==> config.mk <==
export PLATFORM = ihp-sg13g2
export DESIGN_NAME = ucsbece154b_mpfifo
export DESIGN_NICKNAME = d
export VERILOG_FILES = /design/src/rtl/ucsbece154b_fifo_pkg.sv /design/src/rtl/ucsbece154b_fifo_ctrl.sv /design/src/rtl/ucsbece154b_mpfifo.sv
export SDC_FILE = /design/constraint.sdc
export NUM_CORES = 1
export LEC_CHECK = 0
export BUFFER_PORTS_ARGS = -buffer_cell sg13g2_buf_4
export CORE_MARGIN = 20
export CORE_UTILIZATION = 55
export DETAILED_ROUTE_END_ITERATION = 12
export GPL_TIMING_DRIVEN = 0
export PLACE_DENSITY = 0.78
export SYNTH_ARGS = -nofsm -noshare
export SYNTH_HDL_FRONTEND = slang
export SYNTH_SLANG_ARGS = --single-unit
==> constraint.sdc <==
create_clock -name clk_i -period 1.9 [get_ports clk_i]
set_input_delay 0.095 -clock clk_i [delete_from_list [all_inputs] [get_ports clk_i]]
set_output_delay 0.095 -clock clk_i [all_outputs]
set_load 0.03 [all_outputs]
==> src/rtl/ucsbece154b_fifo_pkg.sv <==
// Shared helpers for the multi-port FIFO.
//   clog2p1  : bits needed to hold the values 0..n
//   wrap_add : (ptr + inc) mod depth, for ptr < depth and inc <= depth
package ucsbece154b_fifo_pkg;

    function automatic int unsigned clog2p1(input int unsigned n);
        return $clog2(n + 1);
    endfunction

    // One conditional subtract is enough because both operands are already bounded by depth.
    function automatic int unsigned wrap_add(input int unsigned ptr,
                                             input int unsigned inc,
                                             input int unsigned depth);
        int unsigned sum;
        sum = ptr + inc;
        if (sum >= depth) begin
            sum = sum - depth;
        end
        return sum;
    endfunction

endpackage

==> src/rtl/ucsbece154b_fifo_ctrl.sv <==
// Pointer / occupancy controller for the multi-port FIFO.
//   clk_i, rst_i           : clock, async active-high reset
//   flush                  : synchronous clear, overrides push and pop
//   push_cnt, pop_cnt      : requested lanes this cycle
//   head, tail, count      : registered state
//   free, full, valid      : flags decoded from count
//   push_acc_c             : lanes actually written this cycle
//   overflow_c, underflow_c: rejected push / over-long pop this cycle
module ucsbece154b_fifo_ctrl
    import ucsbece154b_fifo_pkg::*;
#(
    parameter int unsigned NR_ENTRIES = 8,
    parameter int unsigned PUSH_PORTS = 2,
    parameter int unsigned POP_PORTS  = 2,
    localparam int unsigned CW = clog2p1(NR_ENTRIES),
    localparam int unsigned PW = clog2p1(PUSH_PORTS),
    localparam int unsigned QW = clog2p1(POP_PORTS)
) (
    input  logic                 clk_i,
    input  logic                 rst_i,
    input  logic                 flush,
    input  logic [PW-1:0]        push_cnt,
    input  logic [QW-1:0]        pop_cnt,
    output logic [CW-1:0]        head,
    output logic [CW-1:0]        tail,
    output logic [CW-1:0]        count,
    output logic [CW-1:0]        free,
    output logic                 full,
    output logic [POP_PORTS-1:0] valid,
    output logic [PW-1:0]        push_acc_c,
    output logic                 overflow_c,
    output logic                 underflow_c
);

    localparam int unsigned XW = CW + 1;
    localparam logic [XW-1:0] DEPTH = XW'(NR_ENTRIES);

    logic [CW-1:0] head_q, tail_q, count_q;
    logic [XW-1:0] cnt_x, pop_req_x, push_req_x, pop_acc_x, push_acc_x, room_x;
    logic [XW-1:0] head_d, tail_d, count_d;
    logic          accept;

    // Accept logic and next-state arithmetic, all in CW+1 bits.
    always_comb begin
        cnt_x       = XW'(count_q);
        pop_req_x   = XW'(pop_cnt);
        push_req_x  = XW'(push_cnt);
        overflow_c  = 1'b0;
        underflow_c = 1'b0;

        pop_acc_x  = (pop_req_x > cnt_x) ? cnt_x : pop_req_x;
        // Space freed by this cycle's pop counts toward the push.
        room_x     = DEPTH - cnt_x + pop_acc_x;
        accept     = (push_req_x <= room_x);
        push_acc_x = accept ? push_req_x : '0;

        if (flush) begin
            pop_acc_x  = '0;
            push_acc_x = '0;
        end else begin
            underflow_c = (pop_req_x > cnt_x);
            overflow_c  = !accept;
        end

        head_d = XW'(head_q) + pop_acc_x;
        if (head_d >= DEPTH) begin
            head_d = head_d - DEPTH;
        end
        tail_d = XW'(tail_q) + push_acc_x;
        if (tail_d >= DEPTH) begin
            tail_d = tail_d - DEPTH;
        end
        count_d = cnt_x - pop_acc_x + push_acc_x;

        push_acc_c = PW'(push_acc_x);
    end

    // State registers.
    always_ff @(posedge clk_i or posedge rst_i) begin
        if (rst_i) begin
            head_q  <= '0;
            tail_q  <= '0;
            count_q <= '0;
        end else if (flush) begin
            head_q  <= '0;
            tail_q  <= '0;
            count_q <= '0;
        end else begin
            head_q  <= CW'(head_d);
            tail_q  <= CW'(tail_d);
            count_q <= CW'(count_d);
        end
    end

    // Flags are pure decodes of count_q.
    always_comb begin
        free  = CW'(DEPTH - cnt_x);
        full  = (count_q == CW'(NR_ENTRIES));
        valid = '0;
        for (int k = 0; k < POP_PORTS; k++) begin
            valid[k] = (count_q > CW'(k));
        end
    end

    assign head  = head_q;
    assign tail  = tail_q;
    assign count = count_q;

endmodule

==> src/rtl/ucsbece154b_mpfifo.sv <==
// Multi-port circular FIFO (fetch/decode buffer), first-word-fall-through.
//   clk_i, rst_i, flush_i         : clock, async active-high reset, sync clear
//   data_i, push_cnt_i            : push lanes (lane 0 oldest) and lane count
//   data_o, valid_o, pop_cnt_i    : read lanes from head, their valid bits, pop count
//   count_o, free_o, full_o       : occupancy flags
//   overflow_o, underflow_o       : combinational reject / over-pop indicators
module ucsbece154b_mpfifo
    import ucsbece154b_fifo_pkg::*;
#(
    parameter int unsigned DATA_WIDTH = 32,
    parameter int unsigned NR_ENTRIES = 8,
    parameter int unsigned PUSH_PORTS = 2,
    parameter int unsigned POP_PORTS  = 2,
    localparam int unsigned CW = clog2p1(NR_ENTRIES),
    localparam int unsigned PW = clog2p1(PUSH_PORTS),
    localparam int unsigned QW = clog2p1(POP_PORTS)
) (
    input  logic                             clk_i,
    input  logic                             rst_i,
    input  logic                             flush_i,
    input  logic [PUSH_PORTS*DATA_WIDTH-1:0] data_i,
    input  logic [PW-1:0]                    push_cnt_i,
    output logic [POP_PORTS*DATA_WIDTH-1:0]  data_o,
    output logic [POP_PORTS-1:0]             valid_o,
    input  logic [QW-1:0]                    pop_cnt_i,
    output logic [CW-1:0]                    count_o,
    output logic [CW-1:0]                    free_o,
    output logic                             full_o,
    output logic                             overflow_o,
    output logic                             underflow_o
);

    localparam int unsigned AW = $clog2(NR_ENTRIES);

    logic [DATA_WIDTH-1:0] mem [NR_ENTRIES];
    logic [CW-1:0]         head, tail;
    logic [PW-1:0]         push_acc;
    logic [AW-1:0]         wr_addr [PUSH_PORTS];

    ucsbece154b_fifo_ctrl #(
        .NR_ENTRIES (NR_ENTRIES),
        .PUSH_PORTS (PUSH_PORTS),
        .POP_PORTS  (POP_PORTS)
    ) u_ctrl (
        .clk_i       (clk_i),
        .rst_i       (rst_i),
        .flush       (flush_i),
        .push_cnt    (push_cnt_i),
        .pop_cnt     (pop_cnt_i),
        .head        (head),
        .tail        (tail),
        .count       (count_o),
        .free        (free_o),
        .full        (full_o),
        .valid       (valid_o),
        .push_acc_c  (push_acc),
        .overflow_c  (overflow_o),
        .underflow_c (underflow_o)
    );

    // Write lanes land at consecutive slots from tail, wrapping past the last index.
    always_comb begin
        for (int j = 0; j < PUSH_PORTS; j++) begin
            wr_addr[j] = AW'(wrap_add(32'(tail), j, NR_ENTRIES));
        end
    end

    // Storage is not reset; push_acc is zero on flush or reject.
    always_ff @(posedge clk_i) begin
        for (int j = 0; j < PUSH_PORTS; j++) begin
            if (PW'(j) < push_acc) begin
                mem[wr_addr[j]] <= data_i[j*DATA_WIDTH +: DATA_WIDTH];
            end
        end
    end

    // Fall-through read lanes starting at head.
    always_comb begin
        data_o = '0;
        for (int k = 0; k < POP_PORTS; k++) begin
            data_o[k*DATA_WIDTH +: DATA_WIDTH] = mem[AW'(wrap_add(32'(head), k, NR_ENTRIES))];
        end
    end

endmodule

Yosys cells after proc, flatten, opt, wreduce, memory -nomap -nowiden
Memory sizes are Yosys's and may differ from the RTL's.
Index checks and enable logic that the tools add are counted.
Word-level totals
  memories: 1
  output and inout bits: 77
  memory bits (writable): 256
  register bits after elaboration: 12
  word-level logic and storage cells: 51
Cells by class
  add/sub/neg operators: 14
  multiplexer cells: 19
  $lt $le $gt $ge: 12
  eq/ne operators: 1
  reductions and logical operators: 1
Memories
  mem: depth 8, width 32, read ports 2, clocked after memory_dff 0, wr ports 2, line ucsbece154b_mpfifo.sv:35  | logic [DATA_WIDTH-1:0] mem [NR_ENTRIES];
Operators by type and width (count)
  2-to-1 mux 4 bit: 7
  >= comparator 5 x 4 -> 1 bit (second input constant): 4
  2-to-1 mux 3 bit: 4
  subtractor 3 x 1 -> 3 bit (second input constant): 4
  adder 4 x 1 -> 5 bit (second input constant): 2
  >= comparator 4 bit (second input constant): 2
  greater-than comparator 4 x 1 -> 1 bit (second input constant): 2
  subtractor 4 bit (second input constant): 2
  2-to-1 mux 1 bit: 6
  adder 4 x 2 -> 5 bit: 1
  adder 4 x 4 -> 5 bit: 1
  adder 5 bit: 1
  <= comparator 2 x 5 -> 1 bit: 1
  subtractor 4 x 4 -> 5 bit (first input constant): 1
  adder 4 bit: 1
  equality test 4 bit (second input constant): 1
  greater-than comparator 2 x 4 -> 1 bit: 1
  less-than comparator 1 x 2 -> 1 bit (first input constant): 2
  2-to-1 mux 2 bit: 2
  subtractor 4 bit: 1
  logical NOT 1 bit: 1

Logic depth before layout (Yosys ltp)
Gate-level depths: netlist (run 1).
  depth after elaboration: 10
  mapped depth: 17

By module
Synthesis (run 1) repeated with hierarchy kept, for this count alone.
Second synthesis, totals
  cells, all modules: 1623
  area total of the unflattened synthesis: 31862.5 um^2
Modules (own cells, without submodules)
  ucsbece154b_mpfifo: times used 1, cells an instance 1490, area an instance 30073.6 um^2
  ucsbece154b_fifo_ctrl: times used 1, cells an instance 133, area an instance 1788.9 um^2

Least setup slack after synthesis (run 1)
OpenSTA, ideal clock, no wires.
  path type: register to register
  from: register u_ctrl.count_q[3] (netlist: u_ctrl.count[3])
  to: memory mem[4][0]
  data required time: 1778 ps
  path buffers: 6
  library setup time: 122 ps
  cell stages (with the launch flop): 17
  path slack: -85 ps
  arrival: 1864 ps
  cells stage by stage: dfrbpq_1 -> nor2b_1 -> and2_1 -> buf_1 -> a22oi_1 -> a21oi_1 -> o21ai_1 -> buf_4 -> nor2_2 -> and2_1 -> buf_2 -> and2_1 -> buf_8 -> a21o_1 -> buf_8 -> buf_8 -> mux2_1
RTL lines
  from (decl): line ucsbece154b_fifo_ctrl.sv:38  | logic [CW-1:0] head_q, tail_q, count_q;
  from (signal assigned): line ucsbece154b_fifo_ctrl.sv:91  | count_q <= CW'(count_d);
  to (decl): line ucsbece154b_mpfifo.sv:35

==> results of run 1 <==
## logic make-up after synthesis
kind of cell	count (synthesis)	synth area share (%)
other	1	0.0223
xor gates and xnor gates	19	0.848
muxes	706	47.0
buffers and inverters	205	7.79
and+or+nand+nor	91	2.44
DFF	266	40.1
AOI/OAI and AO/OA	58	1.80
## placed cells by master (no fill, tap or decap), types with 6 or more instances in the layout
master    synthesis  final
mux2_1          582    581
dfrbpq_1        266    262
tiehi             1    256
buf_1           117    161
buf_16            7    124
mux4_1          124    124
buf_4            31    108
buf_8            34     85
buf_2             6     37
nor2_1           23     19
a21oi_1          20     18
o21ai_1          17     17
xnor2_1          16     16
a22oi_1          12     12
nand2_1          17     11
nor2b_1          12     11
nand3_1           8      8
nor3_1            7      7
inv_1             8      7
nor2_2            2      6
nand2_2           0      6
## synth_stat cells, types with 2 or more instances
| cell | n | area share [%] |
|---|---|---|
| nand3_1 | 8 | 0.22 |
| nand2b_2 | 2 | 0.089 |
| buf_1 | 117 | 2.6 |
| nand2b_1 | 5 | 0.14 |
| mux2_1 | 582 | 32 |
| o21ai_1 | 17 | 0.47 |
| a21oi_1 | 20 | 0.56 |
| dfrbpq_1 | 266 | 40 |
| or2_1 | 2 | 0.056 |
| xor2_1 | 3 | 0.13 |
| inv_1 | 8 | 0.13 |
| nand4_1 | 2 | 0.067 |
| nor3_1 | 7 | 0.20 |
| buf_2 | 6 | 0.17 |
| buf_16 | 7 | 0.98 |
| buf_4 | 31 | 1.4 |
| a21o_1 | 6 | 0.23 |
| and2_1 | 6 | 0.17 |
| a22oi_1 | 12 | 0.40 |
| a21oi_2 | 2 | 0.089 |
| nor2b_1 | 12 | 0.33 |
| mux4_1 | 124 | 15 |
| nand2_1 | 17 | 0.38 |
| nor2_2 | 2 | 0.067 |
| nor2_1 | 23 | 0.51 |
| inv_2 | 2 | 0.045 |
| xnor2_1 | 16 | 0.71 |
| buf_8 | 34 | 2.5 |
## path summary, 6_finish.rpt
path                                           start                        end  cells past startpoint
max                        u_ctrl.count[0]$_DFF_PP0_       mem[0][30]$_DFFE_PP_                     15
min                                            rst_i   u_ctrl.head[2]$_DFF_PP0_                      2
max reg2reg                u_ctrl.count[0]$_DFF_PP0_       mem[0][30]$_DFFE_PP_                     15
min reg2reg                     mem[1][24]$_DFFE_PP_       mem[1][24]$_DFFE_PP_                      1
max in group asynchronous                      rst_i   u_ctrl.head[0]$_DFF_PP0_                      3
min in group clk_i                     push_cnt_i[0]  u_ctrl.count[0]$_DFF_PP0_                      5
## state kept, by name (all words and copies together) (netlist names)
name          count
u_ctrl.count      4
mem             256
u_ctrl.tail       3
u_ctrl.head       3
## timing repair
action                                  CTS  global route
setup buffers                            86            32
endpoints found under the setup margin  323           324
pin swaps                                24            19
endpoints found under the hold margin     0             0
resized for setup                       321           105
cloned                                    0             0
## routing by layer
| metal | GRT usage, % | share of wire, % | vias up |
|---|---|---|---|
| Metal1 | - | - | 6246 |
| Metal2 | 33.7 | 51 | 6518 |
| Metal3 | 21.0 | 42 | 614 |
| Metal4 | 0.890 | 6.4 | 24 |
| Metal5 | 0.197 | 0.51 | - |
## layout make-up
| cell class | count | area (um2) | share of cell area [%] |
|---|---|---|---|
| plain buffers | 187 | 3180 | 7.44 |
| clock buffers | 50 | 2070 | 4.86 |
| inverters | 10 | 59.9 | 0.140 |
| multi-input cells | 874 | 17000 | 39.9 |
| flip-flops and latches | 266 | 13000 | 30.6 |
| tie cells | 256 | 1860 | 4.36 |
| repair buffers | 278 | 5450 | 12.8 |
## power by group through the flow
stage                     combinational, mW  sequential (mW)  clock (mW)
after CTS                              15.0             12.3        5.26
after global routing                   16.4             12.5        5.49
final                                  15.7             12.4        5.31
after detailed placement               13.8             12.3           0
after global placement                 13.4             12.2           0
after floorplan                        9.65             11.9           0
## stage by stage
| stage | cell area, um2 | power (mW) | hold slack [ps] | util (%) | TNS, ps |
|---|---|---|---|---|---|
| after global routing | 42700 | 34.4 | 40.9 | 73.8 | -61930 |
| after global placement | 35500 | 25.6 | 318 | 61.4 | -22810 |
| after CTS | 41500 | 32.6 | 42.9 | 71.8 | -17800 |
| after detailed placement | 36200 | 26.1 | 322 | 62.6 | -138090 |
| after floorplan | 34400 | 21.5 | 297 | - | 0 |
| final | 42700 | 33.4 | 50.9 | 73.8 | -33180 |
==> flow_results.xml, run 1 <==
<?xml version="1.0" encoding="UTF-8"?>
<metrics>
  <group name="outcome">
    <metric name="run_status" unit="">complete, but fails checks</metric>
    <metric name="failing_checks" unit="">negative setup slack</metric>
  </group>
  <group name="sta">
    <metric name="rsz0062_at_grt" unit="">true</metric>
    <metric name="post-route-worst-setup-slack" unit="ps">-203</metric>
    <metric name="min_period_over_period" unit="%">111</metric>
    <metric name="final-max-slew-violation-count" unit="">0</metric>
    <metric name="finalWorstPathRequiredPeriod" unit="ps">2100</metric>
    <metric name="fmax" unit="MHz">475</metric>
    <metric name="finalHoldViolations" unit="">0</metric>
    <metric name="drv_fanout" unit="">0</metric>
    <metric name="timing.max_slew.rel_slack" unit="%">84.4</metric>
    <metric name="worst-slew-pin-transition" unit="ps">391</metric>
    <metric name="finalSetupViolCount" unit="">258</metric>
    <metric name="clock-skew-final" unit="ps">10.4</metric>
  </group>
  <group name="yosys">
    <metric name="yosys_register_bits" unit="">266</metric>
    <metric name="synth_top_flop_cell" unit="">dfrbpq_1</metric>
    <metric name="yosys_synthesis_warning_count" unit="">1</metric>
    <metric name="ys_types" unit="">35</metric>
    <metric name="synth.cell_area" unit="um2">32500</metric>
    <metric name="synthCells" unit="">1346</metric>
    <metric name="synth-seq-area-share" unit="%">40.1</metric>
    <metric name="synth_area_per_cell" unit="um2">24.2</metric>
  </group>
  <group name="detailed_routing">
    <metric name="drtIter0Drc" unit="">950</metric>
    <metric name="firstDrtPassIters" unit="">5</metric>
    <metric name="remaining_drc_errors" unit="">0</metric>
    <metric name="ant_nets" unit="">0</metric>
    <metric name="dr_total_vias" unit="">13400</metric>
    <metric name="detail_route.wl_per_cell" unit="um">45.7</metric>
    <metric name="metal2_length" unit="mm">44.5</metric>
    <metric name="routed-wl-metal3" unit="mm">37.3</metric>
    <metric name="drt_wl_total" unit="mm">87.8</metric>
    <metric name="drt-vias-per-instance" unit="">6.98</metric>
    <metric name="wl_metal4" unit="mm">5.61</metric>
  </group>
  <group name="critical_path">
    <metric name="timing.reg2reg.setup_slack" unit="ps">-200</metric>
    <metric name="worst_setup_path_type" unit="">reg -&gt; reg</metric>
    <metric name="crit_buf_inv" unit="">5</metric>
    <metric name="cp_capture_type" unit="">register</metric>
    <metric name="cp_data_required_time" unit="ps">2090</metric>
    <metric name="critical_path.startpoint_type" unit="">register</metric>
    <metric name="critical_path.cell_chain" unit="">buf_16 -&gt; nand2b_2 -&gt; a22oi_1 -&gt; a21oi_2 -&gt; a221oi_1 -&gt; o21ai_1 -&gt; buf_4 -&gt; nor2_2 -&gt; and2_2 -&gt; and3_2 -&gt; buf_8 -&gt; buf_8 -&gt; buf_16 -&gt; mux2_1 -&gt; mux2_1</metric>
    <metric name="worst_ep_arrival_time" unit="ps">2290</metric>
    <metric name="crit_slowest_cell" unit="">dfrbpq_2</metric>
    <metric name="crit_family" unit="">compound AO/OA/AOI/OAI gates</metric>
    <metric name="maximum_fanout_count_along_the_critical_path" unit="">8</metric>
    <metric name="critPathMaxStageDelay" unit="ps">210</metric>
  </group>
  <group name="layout">
    <metric name="non_filler_instances" unit="">1921</metric>
    <metric name="flow.area_growth_from_synthesis" unit="%">31.2</metric>
    <metric name="share_of_cells_above_drive_strength_1" unit="%">20.2</metric>
    <metric name="final_net_count" unit="">1987</metric>
    <metric name="number_of_diodes_added_for_antenna_fixing" unit="">0</metric>
    <metric name="fill_cells" unit="">2093</metric>
  </group>
  <group name="place">
    <metric name="pre_cts_slack" unit="ps">-762</metric>
    <metric name="placement.io_buffers" unit="">80</metric>
    <metric name="hpwl" unit="mm">60.3</metric>
    <metric name="gpl.final_weighted_congestion" unit="">0.514</metric>
    <metric name="placed_cells" unit="">1776</metric>
  </group>
  <group name="cts">
    <metric name="worst_setup_hold_path_clk_slew" unit="ps">30</metric>
    <metric name="clk_latency" unit="ps">310</metric>
    <metric name="cts_hold_buf" unit="">0</metric>
    <metric name="ctsRootBufferMaster" unit="">buf_8</metric>
    <metric name="htreeDepth" unit="">3</metric>
    <metric name="tritoncts_clock_tree" unit="">built</metric>
    <metric name="cts_sinks" unit="">266</metric>
    <metric name="cts_made_buffers" unit="">43</metric>
    <metric name="clock_path_buffers" unit="">3</metric>
  </group>
  <group name="hold_path">
    <metric name="timing.hold.worst.class" unit="">in -&gt; async</metric>
  </group>
  <group name="floorplan">
    <metric name="tap_cells" unit="">0</metric>
    <metric name="core.rowCount" unit="">63</metric>
    <metric name="core" unit="um2">57800</metric>
    <metric name="chipWidth" unit="um">283</metric>
    <metric name="die_h" unit="um">283</metric>
    <metric name="floorplan.initialDensity" unit="%">56.2</metric>
    <metric name="full_die_area" unit="um2">80200</metric>
    <metric name="io_pins" unit="">148</metric>
  </group>
  <group name="pwr">
    <metric name="power_frac_clock" unit="%">15.9</metric>
    <metric name="pwr-share-seq" unit="%">37.1</metric>
    <metric name="power.density" unit="nW/um2">783</metric>
    <metric name="power_report.internal_total" unit="mW">23.5</metric>
    <metric name="vdd_drop_max" unit="mV">10.1</metric>
    <metric name="power_leakage" unit="nW">1420</metric>
    <metric name="power_switching_share" unit="%">29.6</metric>
    <metric name="power_switching" unit="mW">9.88</metric>
    <metric name="power.combinational.fraction" unit="%">47.1</metric>
  </group>
  <group name="grt">
    <metric name="grt_pass1_wl" unit="mm">119</metric>
    <metric name="grt_antenna_before_repair" unit="">0</metric>
    <metric name="grt_start_max_net_pins" unit="">9</metric>
    <metric name="global_route.usage.total" unit="%">13.6</metric>
    <metric name="globalRouteOverflowTotal" unit="">0</metric>
    <metric name="first_global_vias" unit="">13300</metric>
  </group>
  <group name="job">
    <metric name="maxCapViolCount" unit="">0</metric>
  </group>
</metrics>
Power figures use the tool's default switching activity.
==> run 2, diff against run 1 <==
--- a/config.mk
+++ b/config.mk
@@ -7,10 +7,9 @@
 export LEC_CHECK = 0
 export BUFFER_PORTS_ARGS = -buffer_cell sg13g2_buf_4
 export CORE_MARGIN = 20
-export CORE_UTILIZATION = 55
+export CORE_UTILIZATION = 25
 export DETAILED_ROUTE_END_ITERATION = 12
 export GPL_TIMING_DRIVEN = 0
-export PLACE_DENSITY = 0.78
 export SYNTH_ARGS = -nofsm -noshare
 export SYNTH_HDL_FRONTEND = slang
 export SYNTH_SLANG_ARGS = --single-unit
==> run 2 against run 1 <==
Effect of this change: the flow still finishes with violations (negative setup slack); via count down 3.4%; first-iteration DRC count down 19%; hold slack better by 63 ps; global-route usage down 6.0 points; sequential power about the same; die area up 100%; total power up 2.7%; cell count up 0.10%; clock-buffer cell count unchanged; core utilization down 40 points; setup slack better by 120 ps; largest cell class unchanged.
==> flow_results.xml, run 2 (synthesis results as in run 1) <==
<?xml version="1.0" encoding="UTF-8"?>
<metrics>
  <group name="layout">
    <metric name="mostFrequentLayoutCell" unit="">mux2_1</metric>
    <metric name="number_of_diodes_added_for_antenna_fixing" unit="">0</metric>
    <metric name="finish.utilization" unit="%">34.1</metric>
    <metric name="mostFrequentLayoutCells" unit="">mux2_1, dfrbpq_1, tiehi</metric>
    <metric name="multiInputGateArea" unit="um2">17000</metric>
    <metric name="regArea" unit="um2">13000</metric>
    <metric name="fill_cells" unit="">7713</metric>
    <metric name="final_net_count" unit="">1989</metric>
    <metric name="largest_register_ff_count" unit="">256</metric>
    <metric name="share_of_cells_above_drive_strength_1" unit="%">20.3</metric>
    <metric name="flow.area_growth_from_synthesis" unit="%">34.1</metric>
  </group>
  <group name="grt">
    <metric name="grt_start_max_net_pins" unit="">9</metric>
    <metric name="globalRouteOverflowTotal" unit="">0</metric>
    <metric name="global_route.usage.total" unit="%">7.60</metric>
    <metric name="grt_antenna_before_repair" unit="">1</metric>
    <metric name="first_global_vias" unit="">13500</metric>
    <metric name="grt_pass1_wl" unit="mm">131</metric>
  </group>
  <group name="critical_path">
    <metric name="worst_r2r_startpoint" unit="">u_ctrl.count[0]$_DFF_PP0_</metric>
    <metric name="maximum_fanout_count_along_the_critical_path" unit="">8</metric>
    <metric name="cp_data_required_time" unit="ps">2050</metric>
    <metric name="rr_worst_depth" unit="">14</metric>
    <metric name="regToRegEndpoint" unit="">mem[6][15]$_DFFE_PP_</metric>
    <metric name="worst_setup_path_type" unit="">reg -&gt; reg</metric>
    <metric name="cp_capture_type" unit="">register</metric>
    <metric name="worst_setup_path_endpoint" unit="">mem[6][15]$_DFFE_PP_</metric>
    <metric name="critical_path.startpoint" unit="">u_ctrl.count[0]$_DFF_PP0_</metric>
    <metric name="worst_ep_arrival_time" unit="ps">2130</metric>
    <metric name="critical_path.startpoint_type" unit="">register</metric>
    <metric name="timing.reg2reg.setup_slack" unit="ps">-80</metric>
  </group>
  <group name="sta">
    <metric name="worst-slew-pin-transition" unit="ps">428</metric>
    <metric name="clock-skew-final" unit="ps">6.20</metric>
    <metric name="rsz0062_at_grt" unit="">true</metric>
    <metric name="post-route-worst-setup-slack" unit="ps">-84.6</metric>
    <metric name="finalWorstPathRequiredPeriod" unit="ps">1980</metric>
    <metric name="min_period_over_period" unit="%">104</metric>
    <metric name="finalHoldViolations" unit="">0</metric>
    <metric name="timing.max_slew.rel_slack" unit="%">82.9</metric>
    <metric name="final-max-slew-violation-count" unit="">0</metric>
    <metric name="drv_fanout" unit="">0</metric>
    <metric name="fmax" unit="MHz">504</metric>
    <metric name="finalSetupViolCount" unit="">232</metric>
    <metric name="fin_hold_ws" unit="ps">114</metric>
  </group>
  <group name="cts">
    <metric name="clock_path_buffers" unit="">3</metric>
    <metric name="worst_setup_hold_path_clk_slew" unit="ps">30</metric>
    <metric name="cts_made_buffers" unit="">43</metric>
    <metric name="cts_sinks" unit="">266</metric>
    <metric name="tritoncts_clock_tree" unit="">built</metric>
    <metric name="clk_latency" unit="ps">280</metric>
    <metric name="ctsRootBufferMaster" unit="">buf_16</metric>
    <metric name="htreeDepth" unit="">3</metric>
  </group>
  <group name="floorplan">
    <metric name="core" unit="um2">128000</metric>
    <metric name="tap_cells" unit="">0</metric>
    <metric name="core.rowCount" unit="">94</metric>
    <metric name="io_pins" unit="">148</metric>
    <metric name="die_h" unit="um">401</metric>
    <metric name="chipWidth" unit="um">401</metric>
    <metric name="floorplan.initialDensity" unit="%">25.4</metric>
    <metric name="full_die_area" unit="um2">160000</metric>
  </group>
  <group name="pwr">
    <metric name="vdd_drop_max" unit="mV">7.22</metric>
    <metric name="power.density" unit="nW/um2">787</metric>
    <metric name="power_leakage" unit="nW">5730</metric>
  </group>
  <group name="place">
    <metric name="placement.io_buffers" unit="">80</metric>
    <metric name="hpwl" unit="mm">70.2</metric>
    <metric name="gpl.final_weighted_congestion" unit="">0.490</metric>
  </group>
  <group name="detailed_routing">
    <metric name="routed-wl-metal3" unit="mm">43.7</metric>
    <metric name="drtIter0Drc" unit="">774</metric>
    <metric name="remaining_drc_errors" unit="">0</metric>
    <metric name="detail_route.wl_per_cell" unit="um">50.2</metric>
    <metric name="ant_nets" unit="">0</metric>
    <metric name="drt-vias-per-instance" unit="">6.73</metric>
    <metric name="wl_metal4" unit="mm">2.82</metric>
    <metric name="metal2_length" unit="mm">49.9</metric>
    <metric name="route.top_layer_used" unit="">Metal5</metric>
    <metric name="dr_total_vias" unit="">12900</metric>
    <metric name="drt_wl_total" unit="mm">96.5</metric>
    <metric name="firstDrtPassIters" unit="">5</metric>
  </group>
  <group name="hold_path">
    <metric name="timing.hold.worst.class" unit="">in -&gt; async</metric>
  </group>
  <group name="outcome">
    <metric name="run_status" unit="">complete, but fails checks</metric>
    <metric name="failing_checks" unit="">negative setup slack</metric>
  </group>
  <group name="job">
    <metric name="maxCapViolCount" unit="">0</metric>
  </group>
</metrics>
run 2: area by class of cell:
cell class	instances	area share [%]
buffer	188	7.84
inverter	10	0.137
timing repair buffer	279	13.7
clock buffer	50	5.20
multi-input combinational	874	39.0
sequential	266	29.9
tie	256	4.26
run 2: layer usage:
metal	track usage [%]	vias to the layer above
Metal5	0	-
Metal4	0.134	12
Metal3	12.7	349
Metal2	18.1	6351
Metal1	-	6237
run 2: where the power goes:
group / internal (mW) / total (mW) / switching [mW]
combinational: 9.15 / 16.2 / 7.03
sequential: 11.0 / 12.4 / 1.32
clock: 3.83 / 5.78 / 1.95
run 2: critical path, cell delays in order, from the launching register on:
cell and delay, ps:
dfrbpq_2 190, buf_8 90, nand2b_2 100, a22oi_1 120
a21oi_2 100, a221oi_1 140, o21ai_1 80, buf_4 110
nor3_2 150, nand3_1 160, buf_8 140, buf_16 90
buf_16 80, mux2_1 150, mux2_1 140
run 2: how the worst min path moves through the flow:
stage	start	end	slack, ps	cells after the start
final	rst_i	u_ctrl.tail[1]$_DFF_PP0_	110	2
after global routing	rst_i	u_ctrl.tail[2]$_DFF_PP0_	70	2
after CTS	rst_i	u_ctrl.tail[2]$_DFF_PP0_	70	2
after detailed placement	mem[7][7]$_DFFE_PP_	mem[7][7]$_DFFE_PP_	320	1
after global placement	mem[2][18]$_DFFE_PP_	mem[2][18]$_DFFE_PP_	320	1
after floorplan	u_ctrl.count[1]$_DFF_PP0_	count_o[1]	300	0
run 2: through the flow:
| stage | setup WS, ps | TNS (ps) | cells | power [mW] | area [um2] |
|---|---|---|---|---|---|
| 2_1_floorplan | 10.5 | 0 | 1601 | 21.5 | 34400 |
| 3_3_place_gp | -221 | -32130 | 1681 | 26.2 | 35500 |
| 3_5_place_dp | -774 | -146510 | 1776 | 26.7 | 36200 |
| 4_1_cts | -86.5 | -8310 | 1903 | 33.8 | 42500 |
| 5_1_grt | -242 | -42720 | 1923 | 35.6 | 43600 |
| 6_report | -84.6 | -8200 | 1923 | 34.3 | 43600 |
run 2: what timing repair did:
item / 4_1_cts / 5_1_grt
pin swaps: 23 / 16
setup buffers: 84 / 25
resized for setup: 356 / 93
hold buffers: 0 / 0
setup endpoints to repair: 325 / 304
==> run 3, diff against run 2 <==
--- a/config.mk
+++ b/config.mk
@@ -6,10 +6,13 @@
 export NUM_CORES = 1
 export LEC_CHECK = 0
 export BUFFER_PORTS_ARGS = -buffer_cell sg13g2_buf_4
+export CELL_PAD_IN_SITES_DETAIL_PLACEMENT = 1
+export CELL_PAD_IN_SITES_GLOBAL_PLACEMENT = 2
 export CORE_MARGIN = 20
 export CORE_UTILIZATION = 25
 export DETAILED_ROUTE_END_ITERATION = 12
 export GPL_TIMING_DRIVEN = 0
+export PLACE_DENSITY_LB_ADDON = 0.1
 export SYNTH_ARGS = -nofsm -noshare
 export SYNTH_HDL_FRONTEND = slang
 export SYNTH_SLANG_ARGS = --single-unit
==> run 3 against run 2 <==
Effect of this change: the flow still finishes with violations (negative setup slack); sequential cell count did not move; sequential share of layout area decreased by 0.24 points; core utilization up 0.28 points; clock skew increased by 13 ps; fmax fell by 9.5%; largest cell class unchanged; sequential power hardly changed; clock-buffer cell count stayed put; total power rose by 1.5%; critical path type unchanged; cell count is 1.8% higher.
==> flow_results.xml, run 3 (synthesis results as in run 1) <==
<?xml version="1.0" encoding="UTF-8"?>
<metrics>
  <group name="critical_path">
    <metric name="crit_slowest_cell" unit="">dfrbpq_2</metric>
    <metric name="crit_family" unit="">buffers and inverters</metric>
    <metric name="crit_buf_inv" unit="">9</metric>
    <metric name="worst_setup_path_type" unit="">reg -&gt; reg</metric>
    <metric name="cp_data_required_time" unit="ps">2080</metric>
    <metric name="critical_path.most_common_cell" unit="">buf_1</metric>
    <metric name="critical_path.cell_chain" unit="">buf_2 -&gt; o21ai_1 -&gt; buf_1 -&gt; a22oi_1 -&gt; nand4_1 -&gt; buf_1 -&gt; a21o_1 -&gt; a21oi_2 -&gt; buf_8 -&gt; and2_2 -&gt; or2_1 -&gt; buf_1 -&gt; nand2_2 -&gt; nor2_2 -&gt; buf_8 -&gt; buf_16 -&gt; buf_16 -&gt; buf_1 -&gt; mux2_1</metric>
    <metric name="worst_ep_arrival_time" unit="ps">2370</metric>
    <metric name="critical_path.startpoint_type" unit="">register</metric>
    <metric name="maximum_fanout_count_along_the_critical_path" unit="">6</metric>
    <metric name="critPathMaxStageDelay" unit="ps">200</metric>
    <metric name="cp_capture_type" unit="">register</metric>
  </group>
  <group name="place">
    <metric name="gpl.final_weighted_congestion" unit="">0.488</metric>
    <metric name="placement.io_buffers" unit="">80</metric>
    <metric name="hpwl" unit="mm">76.7</metric>
    <metric name="pre_cts_slack" unit="ps">-965</metric>
    <metric name="placed_cells" unit="">1776</metric>
  </group>
  <group name="grt">
    <metric name="first_global_vias" unit="">13700</metric>
    <metric name="grt_antenna_before_repair" unit="">0</metric>
    <metric name="grt_start_max_net_pins" unit="">9</metric>
    <metric name="grt_pass1_wl" unit="mm">140</metric>
    <metric name="global_route.usage.total" unit="%">8.36</metric>
    <metric name="globalRouteOverflowTotal" unit="">0</metric>
  </group>
  <group name="sta">
    <metric name="worst-slew-pin-transition" unit="ps">297</metric>
    <metric name="final-max-slew-violation-count" unit="">0</metric>
    <metric name="rsz0062_at_grt" unit="">true</metric>
    <metric name="drv_fanout" unit="">0</metric>
    <metric name="min_period_over_period" unit="%">115</metric>
    <metric name="timing.max_slew.rel_slack" unit="%">88.2</metric>
    <metric name="finalHoldViolations" unit="">0</metric>
    <metric name="finalWorstPathRequiredPeriod" unit="ps">2190</metric>
    <metric name="finalSetupViolCount" unit="">258</metric>
    <metric name="fmax" unit="MHz">456</metric>
    <metric name="fin_hold_ws" unit="ps">136</metric>
    <metric name="clock-skew-final" unit="ps">18.7</metric>
    <metric name="post-route-worst-setup-slack" unit="ps">-293</metric>
  </group>
  <group name="detailed_routing">
    <metric name="dr_total_vias" unit="">12400</metric>
    <metric name="ant_nets" unit="">0</metric>
    <metric name="firstDrtPassIters" unit="">4</metric>
    <metric name="drtIter0Drc" unit="">523</metric>
    <metric name="remaining_drc_errors" unit="">0</metric>
    <metric name="drt-vias-per-instance" unit="">6.32</metric>
    <metric name="drt_wl_total" unit="mm">104</metric>
    <metric name="detail_route.wl_per_cell" unit="um">53.0</metric>
  </group>
  <group name="cts">
    <metric name="tritoncts_clock_tree" unit="">built</metric>
    <metric name="cts_made_buffers" unit="">43</metric>
    <metric name="clock_path_buffers" unit="">3</metric>
    <metric name="cts_sinks" unit="">266</metric>
    <metric name="ctsRootBufferMaster" unit="">buf_16</metric>
    <metric name="htreeDepth" unit="">3</metric>
    <metric name="clk_latency" unit="ps">300</metric>
    <metric name="worst_setup_hold_path_clk_slew" unit="ps">30</metric>
  </group>
  <group name="floorplan">
    <metric name="io_pins" unit="">148</metric>
    <metric name="die_h" unit="um">401</metric>
    <metric name="tap_cells" unit="">0</metric>
    <metric name="full_die_area" unit="um2">160000</metric>
    <metric name="core" unit="um2">128000</metric>
    <metric name="core.rowCount" unit="">94</metric>
    <metric name="chipWidth" unit="um">401</metric>
    <metric name="floorplan.initialDensity" unit="%">25.4</metric>
  </group>
  <group name="job">
    <metric name="maxCapViolCount" unit="">0</metric>
  </group>
  <group name="pwr">
    <metric name="power_leakage" unit="nW">5550</metric>
    <metric name="vdd_drop_max" unit="mV">22.3</metric>
    <metric name="power.density" unit="nW/um2">792</metric>
    <metric name="power.total" unit="mW">34.8</metric>
  </group>
  <group name="layout">
    <metric name="finish.utilization" unit="%">34.4</metric>
    <metric name="mostFrequentLayoutCell" unit="">mux2_1</metric>
    <metric name="largest_register_ff_count" unit="">256</metric>
    <metric name="non_filler_instances" unit="">1958</metric>
    <metric name="flow.area_growth_from_synthesis" unit="%">35.2</metric>
    <metric name="mostFrequentLayoutCells" unit="">mux2_1, dfrbpq_1, tiehi</metric>
    <metric name="number_of_diodes_added_for_antenna_fixing" unit="">0</metric>
    <metric name="share_of_cells_above_drive_strength_1" unit="%">22.2</metric>
    <metric name="final_net_count" unit="">2023</metric>
  </group>
  <group name="hold_path">
    <metric name="timing.hold.worst.class" unit="">in -&gt; async</metric>
  </group>
  <group name="outcome">
    <metric name="failing_checks" unit="">negative setup slack</metric>
    <metric name="run_status" unit="">complete, but fails checks</metric>
  </group>
</metrics>
==> run 3: per-layer routing <==
metal / GRT usage (%) / vias up / share of wire (%) / routed length, um
Metal5: 0 / - / 0 / 0
Metal1: - / 6324 / - / -
Metal2: 19.1 / 5976 / 51 / 53300
Metal3: 14.7 / 81 / 48 / 49900
Metal4: 0 / 0 / 0.50 / 522
==> run 3: worst register-to-register path, stage delays in order (launching register included) <==
cell	delay [ps]
dfrbpq_2	200
buf_2	90
o21ai_1	100
buf_1	100
a22oi_1	90
nand4_1	160
buf_1	110
a21o_1	130
a21oi_2	90
buf_8	90
and2_2	110
or2_1	120
buf_1	90
nand2_2	50
nor2_2	70
buf_8	110
buf_16	80
buf_16	70
buf_1	80
mux2_1	150
==> run 3: cell type report <==
class,instances,area [um2]
fillers,8313,84000
multi-input cells,874,17000
flip-flops and latches,266,13000
repair buffers,315,6500
plain buffers,186,3180
clock buffers,50,2270
tie cells,256,1860
inverters,10,63.5
clock inverters,1,5.44
==> run 3: final timing paths <==
check,start,endpoint,slack (ps),depth (start not counted)
max,u_ctrl.count[2]$_DFF_PP0_,mem[1][26]$_DFFE_PP_,-290,19
min,rst_i,u_ctrl.head[2]$_DFF_PP0_,140,2
max reg2reg,u_ctrl.count[2]$_DFF_PP0_,mem[1][26]$_DFFE_PP_,-290,19
min reg2reg,mem[6][24]$_DFFE_PP_,mem[6][24]$_DFFE_PP_,330,1
max in group asynchronous,rst_i,u_ctrl.tail[2]$_DFF_PP0_,1380,3
min in group clk_i,data_i[57],mem[3][25]$_DFFE_PP_,210,3
==> run 3: power by group <==
part	internal (mW)	total, mW	switching [mW]
Sequential	11.0	12.3	1.27
Combinational	9.62	16.7	7.03
Clock	3.83	5.87	2.03
Total	24.5	34.8	10.3
==> run 3: through the flow <==
stage,instance area [um2],setup TNS [ps]
final,44000,-47530
after floorplan,34400,0
after detailed placement,36200,-189050
after global placement,35500,-70140
after global routing,44000,-82890
after CTS,42700,-39160
==> run 3: what timing repair did <==
action / CTS / global route
setup endpoints to repair: 325 / 324
resized for setup: 395 / 139
pin swaps: 30 / 25
endpoints found under the hold margin: 0 / 0
hold buffers: 0 / 0
setup buffers: 109 / 69
